File: config.mk
export PLATFORM = asap7
export DESIGN_NAME = exec_sequencer
export DESIGN_NICKNAME = d
export VERILOG_FILES = /design/src/rtl/exec_sequencer.sv
export SDC_FILE = /design/constraint.sdc
export NUM_CORES = 1
export LEC_CHECK = 0
export BUFFER_PORTS_ARGS = -buffer_cell BUFx2_ASAP7_75t_R
export CORE_ASPECT_RATIO = 1.25
export CORE_MARGIN = 3
export CORE_UTILIZATION = 49
export CORNER = TC
export DETAILED_ROUTE_END_ITERATION = 16
export GPL_TIMING_DRIVEN = 0
export HOLD_SLACK_MARGIN = 2.0
export PLACE_DENSITY = 0.78
export SLEW_MARGIN = 20
export SYNTH_ARGS = -nofsm -noshare
export SYNTH_HDL_FRONTEND = slang
export SYNTH_SLANG_ARGS = --single-unit
File: constraint.sdc
# times in ps, capacitances in fF
create_clock -name clock -period 220 [get_ports clock]
set_clock_uncertainty 5 [all_clocks]
set_input_delay 44 -clock clock [delete_from_list [all_inputs] [get_ports clock]]
set_output_delay 44 -clock clock [all_outputs]
set_load 2 [all_outputs]
File: src/rtl/exec_sequencer.sv
// exec_sequencer
//   Multi-cycle instruction sequencer between the instruction decoder and the
//   datapath. Each instruction walks FETCH -> DECODE -> EXEC -> [MEM] -> WB.
//   Outputs depend only on the state register and the latched control fields.
//   Free-run when run=1; otherwise one instruction per rising edge of step.
//
// Ports
//   clock             system clock, rising edge
//   reset             synchronous, active-high
//   run               1 = free-run, 0 = single-step
//   step              raw single-step level, rising edge detected internally
//   imem_ack          instruction word valid this cycle
//   dmem_ack          data memory/stack access complete this cycle
//   dec_pc_increment  1 = PC+1, 0 = PC load (branch)
//   dec_load_src      0 self, 1 alu, 2 mem, 3 stk
//   dec_store_to_mem  store reg[C] to mem[ALU]
//   dec_store_to_stk  store reg[C] to stk[ALU]
//   state             0 IDLE, 1 FETCH, 2 DECODE, 3 EXEC, 4 MEM, 5 WB
//   imem_req          instruction fetch request (FETCH)
//   ir_load           instruction-register load strobe (DECODE)
//   dmem_req          data access request (MEM)
//   dmem_we           data access is a write
//   dmem_stk          data access targets the stack
//   reg_write         register-file write strobe (WB)
//   pc_step           PC increment strobe (WB)
//   pc_jump           PC load strobe (WB)
//   retired           retired-instruction count, wraps at 16 bits
module exec_sequencer (
  input  logic        clock,
  input  logic        reset,
  input  logic        run,
  input  logic        step,
  input  logic        imem_ack,
  input  logic        dmem_ack,
  input  logic        dec_pc_increment,
  input  logic [1:0]  dec_load_src,
  input  logic        dec_store_to_mem,
  input  logic        dec_store_to_stk,
  output logic [2:0]  state,
  output logic        imem_req,
  output logic        ir_load,
  output logic        dmem_req,
  output logic        dmem_we,
  output logic        dmem_stk,
  output logic        reg_write,
  output logic        pc_step,
  output logic        pc_jump,
  output logic [15:0] retired
);

  typedef enum logic [2:0] {
    S_IDLE   = 3'd0,
    S_FETCH  = 3'd1,
    S_DECODE = 3'd2,
    S_EXEC   = 3'd3,
    S_MEM    = 3'd4,
    S_WB     = 3'd5
  } state_t;

  state_t      state_q;
  logic        step_q;
  logic [1:0]  load_src_q;
  logic        store_mem_q;
  logic        store_stk_q;
  logic        pc_inc_q;
  logic [15:0] retired_q;

  logic step_rise;
  logic needs_mem;

  assign step_rise = step & ~step_q;
  // Evaluated on the same decoder values that are latched at the end of EXEC,
  // so the branch to MEM agrees with the latched control fields.
  assign needs_mem = dec_load_src[1] | dec_store_to_mem | dec_store_to_stk;

  always_ff @(posedge clock) begin
    if (reset) begin
      state_q     <= S_IDLE;
      step_q      <= 1'b0;
      load_src_q  <= '0;
      store_mem_q <= 1'b0;
      store_stk_q <= 1'b0;
      pc_inc_q    <= 1'b0;
      retired_q   <= '0;
    end else begin
      step_q <= step;
      case (state_q)
        S_IDLE:   if (run || step_rise) state_q <= S_FETCH;
        S_FETCH:  if (imem_ack) state_q <= S_DECODE;
        S_DECODE: state_q <= S_EXEC;
        S_EXEC: begin
          load_src_q  <= dec_load_src;
          store_mem_q <= dec_store_to_mem;
          store_stk_q <= dec_store_to_stk;
          pc_inc_q    <= dec_pc_increment;
          state_q     <= needs_mem ? S_MEM : S_WB;
        end
        S_MEM:    if (dmem_ack) state_q <= S_WB;
        S_WB: begin
          retired_q <= retired_q + 16'd1;
          state_q   <= run ? S_FETCH : S_IDLE;
        end
        default:  state_q <= S_IDLE;
      endcase
    end
  end

  always_comb begin
    imem_req  = (state_q == S_FETCH);
    ir_load   = (state_q == S_DECODE);
    dmem_req  = (state_q == S_MEM);
    dmem_we   = (state_q == S_MEM) & (store_mem_q | store_stk_q);
    // Stack wins when both store bits are set.
    dmem_stk  = (state_q == S_MEM) & (store_stk_q | (load_src_q == 2'd3));
    reg_write = (state_q == S_WB) & (load_src_q != 2'd0);
    pc_step   = (state_q == S_WB) & pc_inc_q;
    pc_jump   = (state_q == S_WB) & ~pc_inc_q;
  end

  assign state   = state_q;
  assign retired = retired_q;

endmodule

==> results of run 1 <==
[sequential cells by signal, indices dropped and copies added, names as in the netlist]
signal	flops
store_mem_q	1
retired	16
pc_inc_q	1
step_q	1
store_stk_q	1
state	3
load_src_q	2
[tightest hold or removal path: stages]
cell     delay (ps)
BUFx2            16
AO31x2           21
AOI21x1           7
[layout make-up]
type,instances,area (um^2)
repair buffers,85,8.33
fillers,160,6.17
inverters,24,1.34
well taps,50,1.46
multi-input cells,103,12.5
flip-flops and latches,25,7.30
plain buffers,10,1.17
clock buffers,4,0.423
[Yosys cell counts]
cell / instances / share of area, %
AO21x1: 6 / 2.6
OR4x1: 7 / 3.5
BUFx6f: 1 / 0.72
OAI22x1: 1 / 0.72
OA21x2: 1 / 0.50
AND2x2: 8 / 3.4
AND5x1: 8 / 4.6
AND3x1: 7 / 3.0
XNOR2x2: 2 / 1.6
AOI21x1: 5 / 2.9
NAND2x1: 7 / 3.0
AND4x1: 1 / 0.50
OR5x1: 5 / 2.9
OA211x2: 6 / 3.4
AND5x2: 1 / 1.4
NOR2x1: 16 / 6.9
INVx1: 21 / 4.5
OR3x1: 8 / 3.4
DFFHQNx1: 25 / 36
OAI21x1: 1 / 0.57
BUFx2: 6 / 2.2
AO21x2: 5 / 2.5
AOI211x1: 1 / 0.86
OR2x2: 3 / 1.3
BUFx3: 1 / 0.43
AO31x2: 3 / 3.4
BUFx4f: 3 / 1.7
OR4x2: 1 / 0.57
INVx3: 1 / 0.36
INVx2: 2 / 0.57
[routing by layer]
layer	track usage [%]	vias to the layer above	wire [um]
M7	0	-	0
M6	0	0	0
M5	0.611	0	6
M4	3.60	18	100
M3	9.63	141	372
M2	7.42	1029	211
M1	-	744	-
[cells by family after synthesis]
group	count (synthesis)	synth area share (%)
xor+xnor	2	1.58
buf+inv	35	10.5
flops	25	35.9
compound gates	29	17.5
simple gates	72	34.6
[power by group]
part	switching (mW)	internal [mW]
clock	0.0444	0.0332
sequential	0.00446	0.141
combinational	0.0372	0.0462
[metrics by stage]
| stage | power, mW | cells |
|---|---|---|
| floorplan | 0.190 | 163 |
| global placement | 0.203 | 250 |
| detailed placement | 0.204 | 250 |
| CTS | 0.289 | 286 |
| global route | 0.311 | 301 |
| finish | 0.307 | 301 |
[timing repair]
item	CTS	global route
setup buffers	28	17
endpoints found under the hold margin	1	0
hold buffers	1	0
setup endpoints to repair	33	40
pin swaps	17	15
gates resized for setup	40	36
cloned	3	0
[worst paths after layout]
path                       to  depth (start not counted)       start
setup / recovery      dmem_we                          5    state[0]
hold reg to reg    retired[7]                          2  retired[7]
hold / removal     retired[7]                          3       reset
setup reg to reg  retired[12]                          8    state[0]
==> impl_results.md, run 1 <==
* Slew margin rel. at 79.8%
* H-tree levels at 1
* Synthesis-to-finish area growth at 59.8%
* Synth Register Bits at 25
* Syn nets at 174
* Largest net degree at the start of global routing at 15
* Commonest non-fill, non-tap cell in the layout: BUFx3
* # DRC at 0
* RePlAce Congestion at 0.511
* Final setup violation count at 35
* Die Area at 155 um^2
* Vias in the first global route at 1807
* CTS Root Cell: BUFx2
* Slew Limit Fails at 0
* Pwr Density at 9450 mW/mm^2
* ANT nets after route at 0
* TNS Setup at -945 ps
* Clock sink count at 25
* Fmax at 3.61 GHz
* Post-DP Area at 24.6 um^2
* Worst hold slack at 10.0 ps
* Syn Inst Count at 163
* Cell Chain, Critical Path: BUFx6f, INVx5, OR3x2, AOI21x1, BUFx3
* Worst skew pair latency at 52 ps
* Post-Route WL at 690 um
* Status: finished, violations left
* Synth cell types at 30
* Synthesized area per cell at 0.125 um^2
* I/O Pins at 38
* Commonest non-fill, non-tap cells in the layout: BUFx3, BUFx2, BUFx6f, DFFHQNx1, NOR2x1
* Chip height at 13.2 um
* Period minus WS final at 277 ps
* Routed WL per cell at 2.29 um
* Fin area at 32.5 um^2
* Synth warn at 1
* Initial DRC count at 54
* Peak supply drop at 0.00445 V
* CP Class: flip-flop to primary output
* RSZ-0062 raised after global routing: true
* DR vias at 1932
* Core Area at 38.6 um^2
* Type of the worst min-delay path: primary input to flip-flop
* Maxcap violations at 0
* CP max-delay cell: DFFHQNx1
* Die width at 11.8 um
* CP peak stage delay at 64 ps
* CP Capture Type: primary output
* CP Buf/Inv Count at 3
* Bufs on Longest Clock Path at 2
* First-pass GRT wire length at 896 um
* Worst EP arrival at 228 ps
* Failing checks: setup timing
* Share of post-route cells with drive strength above 1 at 60.6%
* Worst slack, placed at -40.4 ps
* Critical Path Fanout Max at 5
* Util after Layout at 84.0%
* Worst Tran Pin Value at 64.6 ps
* DR vias/cell at 6.42
* Leakage at 38.8 nW
* Rows at 25
* Period utilization at 126%
* # diodes at 0
* Reg2reg setup slack at -42 ps
* Crit path required time at 171 ps
* Cell Area, Synth at 20.3 um^2
* Post-DP HPWL at 398 um
* CP startpoint kind: flip-flop
* CTS tree: built
* Port bufs at 37
* Total grt overflow at 0
* Initial Util at 52.6%
* 1st-pass router iterations at 2
* CTS Buf Count at 3
* Final #Nets at 263
* All-Layer GR Usage at 4.40%
* CP top delay family: flip-flops
* Clock transition at the registers of the reported paths at 45 ps
* Final Hold Vio Count at 0
* Setup WS post-layout at -56.9 ps
* Sequential area share after synthesis at 35.9%
Power figures use the tool's default switching activity.
==> run 2: changes to the inputs <==
- CELL_PAD_IN_SITES_DETAIL_PLACEMENT: default -> 2
- CELL_PAD_IN_SITES_GLOBAL_PLACEMENT: default -> 2
- CORE_UTILIZATION: 49 -> 30
- PLACE_DENSITY: 0.78 -> default
- PLACE_DENSITY_LB_ADDON: default -> 0.1
==> run 2 against run 1 <==
The run still ends with setup timing unresolved. Power rose by 1.8%. Die area up 31%. Fmax rose by 0.15%. Design area increased by 5.4%. Count of clock-buffer cells in the layout unchanged.
==> impl_results.md, run 2 (synthesized netlist as in run 1, its figures left out) <==
* Clock sink count at 25 (unchanged)
* CP Class: flip-flop to primary output (unchanged)
* Core Area at 65.0 um^2 (was 38.6 um^2)
* Status: finished, violations left (unchanged)
* TNS Setup at -1095 ps (was -945 ps)
* CTS Buf Count at 3 (unchanged)
* Critical Path Fanout Max at 5 (unchanged)
* Share of post-route cells with drive strength above 1 at 64.5% (was 60.6%)
* Port bufs at 37 (unchanged)
* All-Layer GR Usage at 4.06% (was 4.40%)
* # diodes at 0 (unchanged)
* 1st-pass router iterations at 2 (unchanged)
* CP startpoint kind: flip-flop (unchanged)
* Slew Limit Fails at 0 (unchanged)
* Final total power at 0.312 mW (was 0.307 mW)
* Period utilization at 126% (about the same)
* Fin area at 34.2 um^2 (was 32.5 um^2)
* Commonest non-fill, non-tap cell in the layout: BUFx3 (unchanged)
* CTS Root Cell: BUFx2 (unchanged)
* DR vias at 1964 (was 1932)
* Type of the worst min-delay path: primary input to flip-flop (unchanged)
* Clock transition at the registers of the reported paths at 48 ps (was 45 ps)
* Maxcap violations at 0 (unchanged)
* Final #Nets at 274 (was 263)
* Crit path required time at 171 ps (about the same)
* Initial DRC count at 47 (was 54)
* DR vias/cell at 5.99 (was 6.42)
* Synthesis-to-finish area growth at 68.4% (was 59.8%)
* Peak supply drop at 0.00248 V (was 0.00445 V)
* Vias in the first global route at 1947 (was 1807)
* RePlAce Congestion at 0.527 (was 0.511)
* Worst Tran Pin Value at 66.0 ps (was 64.6 ps)
* Worst skew pair latency at 53 ps (was 52 ps)
* Multi-input logic area at 12.6 um^2 (was 12.5 um^2)
* Worst EP arrival at 227 ps (was 228 ps)
* Pwr Density at 9120 mW/mm^2 (was 9450 mW/mm^2)
* Rows at 33 (was 25)
* Largest net degree at the start of global routing at 15 (unchanged)
* RSZ-0062 raised after global routing: true (unchanged)
* Leakage at 41.5 nW (was 38.8 nW)
* Chip height at 15.2 um (was 13.2 um)
* Failing checks: setup timing (unchanged)
* Util after Layout at 52.7% (was 84.0%)
* Post-Route WL at 780 um (was 690 um)
* Fmax at 3.62 GHz (was 3.61 GHz)
* Die Area at 203 um^2 (was 155 um^2)
* Final setup violation count at 33 (was 35)
* Commonest non-fill, non-tap cells in the layout: BUFx3, BUFx6f, BUFx2 (was BUFx3, BUFx2, BUFx6f, DFFHQNx1, NOR2x1)
* Slew margin rel. at 79.4% (was 79.8%)
* Final Hold Vio Count at 0 (unchanged)
* First-pass GRT wire length at 1.05 mm (was 896 um)
* Bufs on Longest Clock Path at 2 (unchanged)
* H-tree levels at 1 (unchanged)
* ANT nets after route at 0 (unchanged)
* Routed WL per cell at 2.38 um (was 2.29 um)
* Max FFs per register at 16 (unchanged)
* Post-DP HPWL at 466 um (was 398 um)
* CP Capture Type: primary output (unchanged)
* Total grt overflow at 0 (unchanged)
* Setup WS post-layout at -56.5 ps (was -56.9 ps)
* Total area of sequential cells at 7.30 um^2 (unchanged)
* Post-DP Area at 25.1 um^2 (was 24.6 um^2)
* CTS tree: built (unchanged)
* Period minus WS final at 276 ps (was 277 ps)
* Fillers at 449 (was 160)
* Initial Util at 31.3% (was 52.6%)
* # DRC at 0 (unchanged)
* Die width at 13.4 um (was 11.8 um)
* I/O Pins at 38 (unchanged)
## run 2: area by class of cell
cell class,instances,area share [%]
tap,66,5.62
inverter,24,4.09
buffer,9,2.98
multi-input combinational,103,36.9
clock buffer,4,1.24
timing repair buffer,97,27.8
sequential,25,21.3
## run 2: critical path, cell delays in order, from the launching register on
cell and delay [ps]:
DFFHQNx1 63, BUFx6f 23, INVx5 7, OR3x2 44
AOI21x1 17, BUFx3 21
## run 2: metal layers
metal	global-route usage (%)	vias to the layer above	routed length, um
M1	-	766	-
M2	6.90	1086	265
M3	9.23	90	423
M4	2.64	22	75
M5	0.776	0	16
M6	0	0	0
M7	0	-	0
## run 2: metrics by stage
step	setup slack, ps	hold WS (ps)	instances
final	-56.5	9.67	328
after global routing	-68.2	6.71	328
after CTS	-55.6	9.91	308
after detailed placement	-42.1	55.9	266
after global placement	-43.6	55.2	266
after floorplan	-26.0	46.0	163
## run 2: report_power, final
group	total (mW)	switching, mW	internal, mW
combinational	0.0891	0.0396	0.0494
clock	0.0775	0.0443	0.0332
sequential	0.146	0.00451	0.141
## run 2: repair_timing
item / 4_1_cts / 5_1_grt
gates resized for setup: 69 / 24
hold buffers: 1 / 0
pin swaps: 27 / 18
cloned: 2 / 0
endpoints found under the setup margin: 34 / 44
setup buffers: 35 / 25
endpoints found under the hold margin: 1 / 0
## run 2: final timing paths
kind                         from             to  slack [ps]  cells past startpoint
setup / recovery         state[0]        dmem_we         -56                      5
hold / removal    dec_load_src[0]  load_src_q[0]          10                      2
setup reg to reg         state[0]    retired[15]         -48                      7
hold reg to reg       retired[15]    retired[15]          76                      2
==> run 3: changes to the inputs <==
- CORE_UTILIZATION: 30 -> 36
- clock period: 220 -> 360 ps (I/O delays scaled with it)
==> run 3 against run 2 <==
The flow now finishes without violations. Largest cell class unchanged. Global-route usage is 0.30 points lower. Via count is 20% lower. Largest power group unchanged. Highest routed layer unchanged. Routed wire length is 28% lower. Critical endpoint is now reg_write. Combinational power is 66% lower.
==> impl_results.md, run 3 (synthesized netlist as in run 1, its figures left out) <==
* Port bufs at 37 (unchanged)
* Leakage at 22.9 nW (was 41.5 nW)
* Rows at 30 (was 33)
* Final setup violation count at 0 (was 33)
* Cell Chain, Critical Path: INVx2, OR3x1, AOI21x1, BUFx2 (was BUFx6f, INVx5, OR3x2, AOI21x1, BUFx3)
* Vias in the first global route at 1707 (was 1947)
* Routed WL per cell at 2.13 um (was 2.38 um)
* Die width at 12.7 um (was 13.4 um)
* Largest net degree at the start of global routing at 15 (unchanged)
* RSZ-0062 raised after global routing: false (was true)
* Peak supply drop at 0.00126 V (was 0.00248 V)
* Slew margin rel. at 80.7% (was 79.4%)
* CP Class: flip-flop to primary output (unchanged)
* Core Area at 54.2 um^2 (was 65.0 um^2)
* First-pass GRT wire length at 894 um (was 1.05 mm)
* Period utilization at 93.6%
* CP Buf/Inv Count at 2 (was 3)
* Slew Limit Fails at 0 (unchanged)
* Commonest non-fill, non-tap cells in the layout: BUFx2, DFFHQNx1, INVx1 (was BUFx3, BUFx6f, BUFx2)
* Post-Route WL at 561 um (was 780 um)
* Sequential power share at 53.7% (was 46.6%)
* Type of the worst min-delay path: primary input to flip-flop (unchanged)
* Util after Layout at 46.5% (was 52.7%)
* Worst EP arrival at 260 ps (was 227 ps)
* Worst Tran Pin Value at 61.7 ps (was 66.0 ps)
* Clk network pwr share at 28.1% (was 24.8%)
* I/O Pins at 38 (unchanged)
* RePlAce Congestion at 0.520 (was 0.527)
* Status: complete, no violations (was finished, violations left)
* Psw at 0.0458 mW (was 0.0884 mW)
* Synthesis-to-finish area growth at 24.0% (was 68.4%)
* Clock transition at the registers of the reported paths at 44 ps (was 48 ps)
* Initial Util at 37.5% (was 31.3%)
* # diodes at 0 (unchanged)
* Final #Nets at 216 (was 274)
* CTS resizes at 0 (was 69)
* H-tree levels at 1 (unchanged)
* Total grt overflow at 0 (unchanged)
* Initial DRC count at 30 (was 47)
* Final Hold Vio Count at 0 (unchanged)
* Bufs on Longest Clock Path at 2 (unchanged)
* Fillers at 390 (was 449)
* Max FFs per register at 16 (unchanged)
* CTS Root Cell: BUFx2 (unchanged)
* Chip height at 14.4 um (was 15.2 um)
* Post-CTS setup buffers at 0 (was 35)
* DR vias at 1572 (was 1964)
* Worst skew pair latency at 52 ps (was 53 ps)
* TNS Setup at 0 ps (was -1095 ps)
* Post-DP HPWL at 461 um (was 466 um)
* CTS tree: built (unchanged)
* Worst slack, placed at 85.9 ps (was -42.1 ps)
* CP startpoint kind: flip-flop (unchanged)
* # DRC at 0 (unchanged)
* CP max-delay cell: DFFHQNx1 (unchanged)
* Pwr Density at 6600 mW/mm^2 (was 9120 mW/mm^2)
* ANT nets after route at 0 (unchanged)
* CP top delay family: flip-flops (unchanged)
* Crit path required time at 283 ps (was 171 ps)
* Fmax at 2.97 GHz
* Maxcap violations at 0 (unchanged)
* Post-CTS Hold Buffers at 0 (was 1)
* CTS Buf Count at 3 (unchanged)
* Setup WS post-layout at 23.1 ps (was -56.5 ps)
* Critical Path Fanout Max at 7 (was 5)
* Die Area at 183 um^2 (was 203 um^2)
* Period minus WS final at 337 ps
* All-Layer GR Usage at 3.76% (was 4.06%)
* Switching Share at 27.5% (was 28.3%)
* 1st-pass router iterations at 3 (was 2)
* Final total power at 0.166 mW (was 0.312 mW)
* CP Capture Type: primary output (unchanged)
* DR vias/cell at 5.95 (was 5.99)
* Comb power frac at 18.2% (was 28.5%)
* Clock sink count at 25 (unchanged)
* Share of post-route cells with drive strength above 1 at 41.7% (was 64.5%)
* Pint at 0.120 mW (was 0.224 mW)
* Commonest non-fill, non-tap cell in the layout: BUFx2 (was BUFx3)
* CP peak stage delay at 83 ps (was 63 ps)
[run 3: cell count changes in the layout (fill, tap and decap cells not counted), sizes merged]
cell	before	now
BUF	110	52
[run 3: routing by layer]
metal  track usage (%)  up-vias  routed length (um)
M4                2.71       19                  67
M3                7.88       59                 277
M5                1.13        0                  21
M6                   0        0                   0
M7                   0        -                   0
M1                   -      650                   -
M2                6.56      844                 194
[run 3: layout make-up]
cell class | count | area, um^2 | area share [%]
Timing Repair Buffer | 37 | 2.70 | 10.7
Buffer | 11 | 1.02 | 4.05
Tap cell | 60 | 1.75 | 6.94
Inverter | 24 | 1.11 | 4.40
Sequential cell | 25 | 7.29 | 28.9
Multi-Input combinational cell | 103 | 10.9 | 43.3
Clock buffer | 4 | 0.423 | 1.68
[run 3: through the flow]
stage | cell area (um^2) | hold slack (ps) | std cells
6_report | 25.2 | 27.8 | 264
4_1_cts | 25.2 | 28.4 | 264
3_3_place_gp | 24.8 | 54.5 | 260
3_5_place_dp | 24.8 | 58.1 | 260
2_1_floorplan | 20.3 | 52.1 | 163
5_1_grt | 25.2 | 25.9 | 264
[run 3: worst paths after layout]
check	to	startpoint	slack, ps	cells past startpoint
hold reg to reg	retired[7]	retired[7]	56	1
hold / removal	step_q	step	28	2
setup / recovery	reg_write	state[1]	23	4
setup reg to reg	retired[7]	retired[1]	92	5
[run 3: power groups by stage]
| stage | Clock [mW] | Sequential [mW] | Combinational [mW] |
|---|---|---|---|
| finish | 0.0467 | 0.0892 | 0.0303 |
| global route | 0.0491 | 0.0895 | 0.0324 |
| CTS | 0.0475 | 0.0893 | 0.0309 |
| detailed placement | 0 | 0.0932 | 0.0307 |
| global placement | 0 | 0.0931 | 0.0303 |
| floorplan | 0 | 0.0927 | 0.0225 |
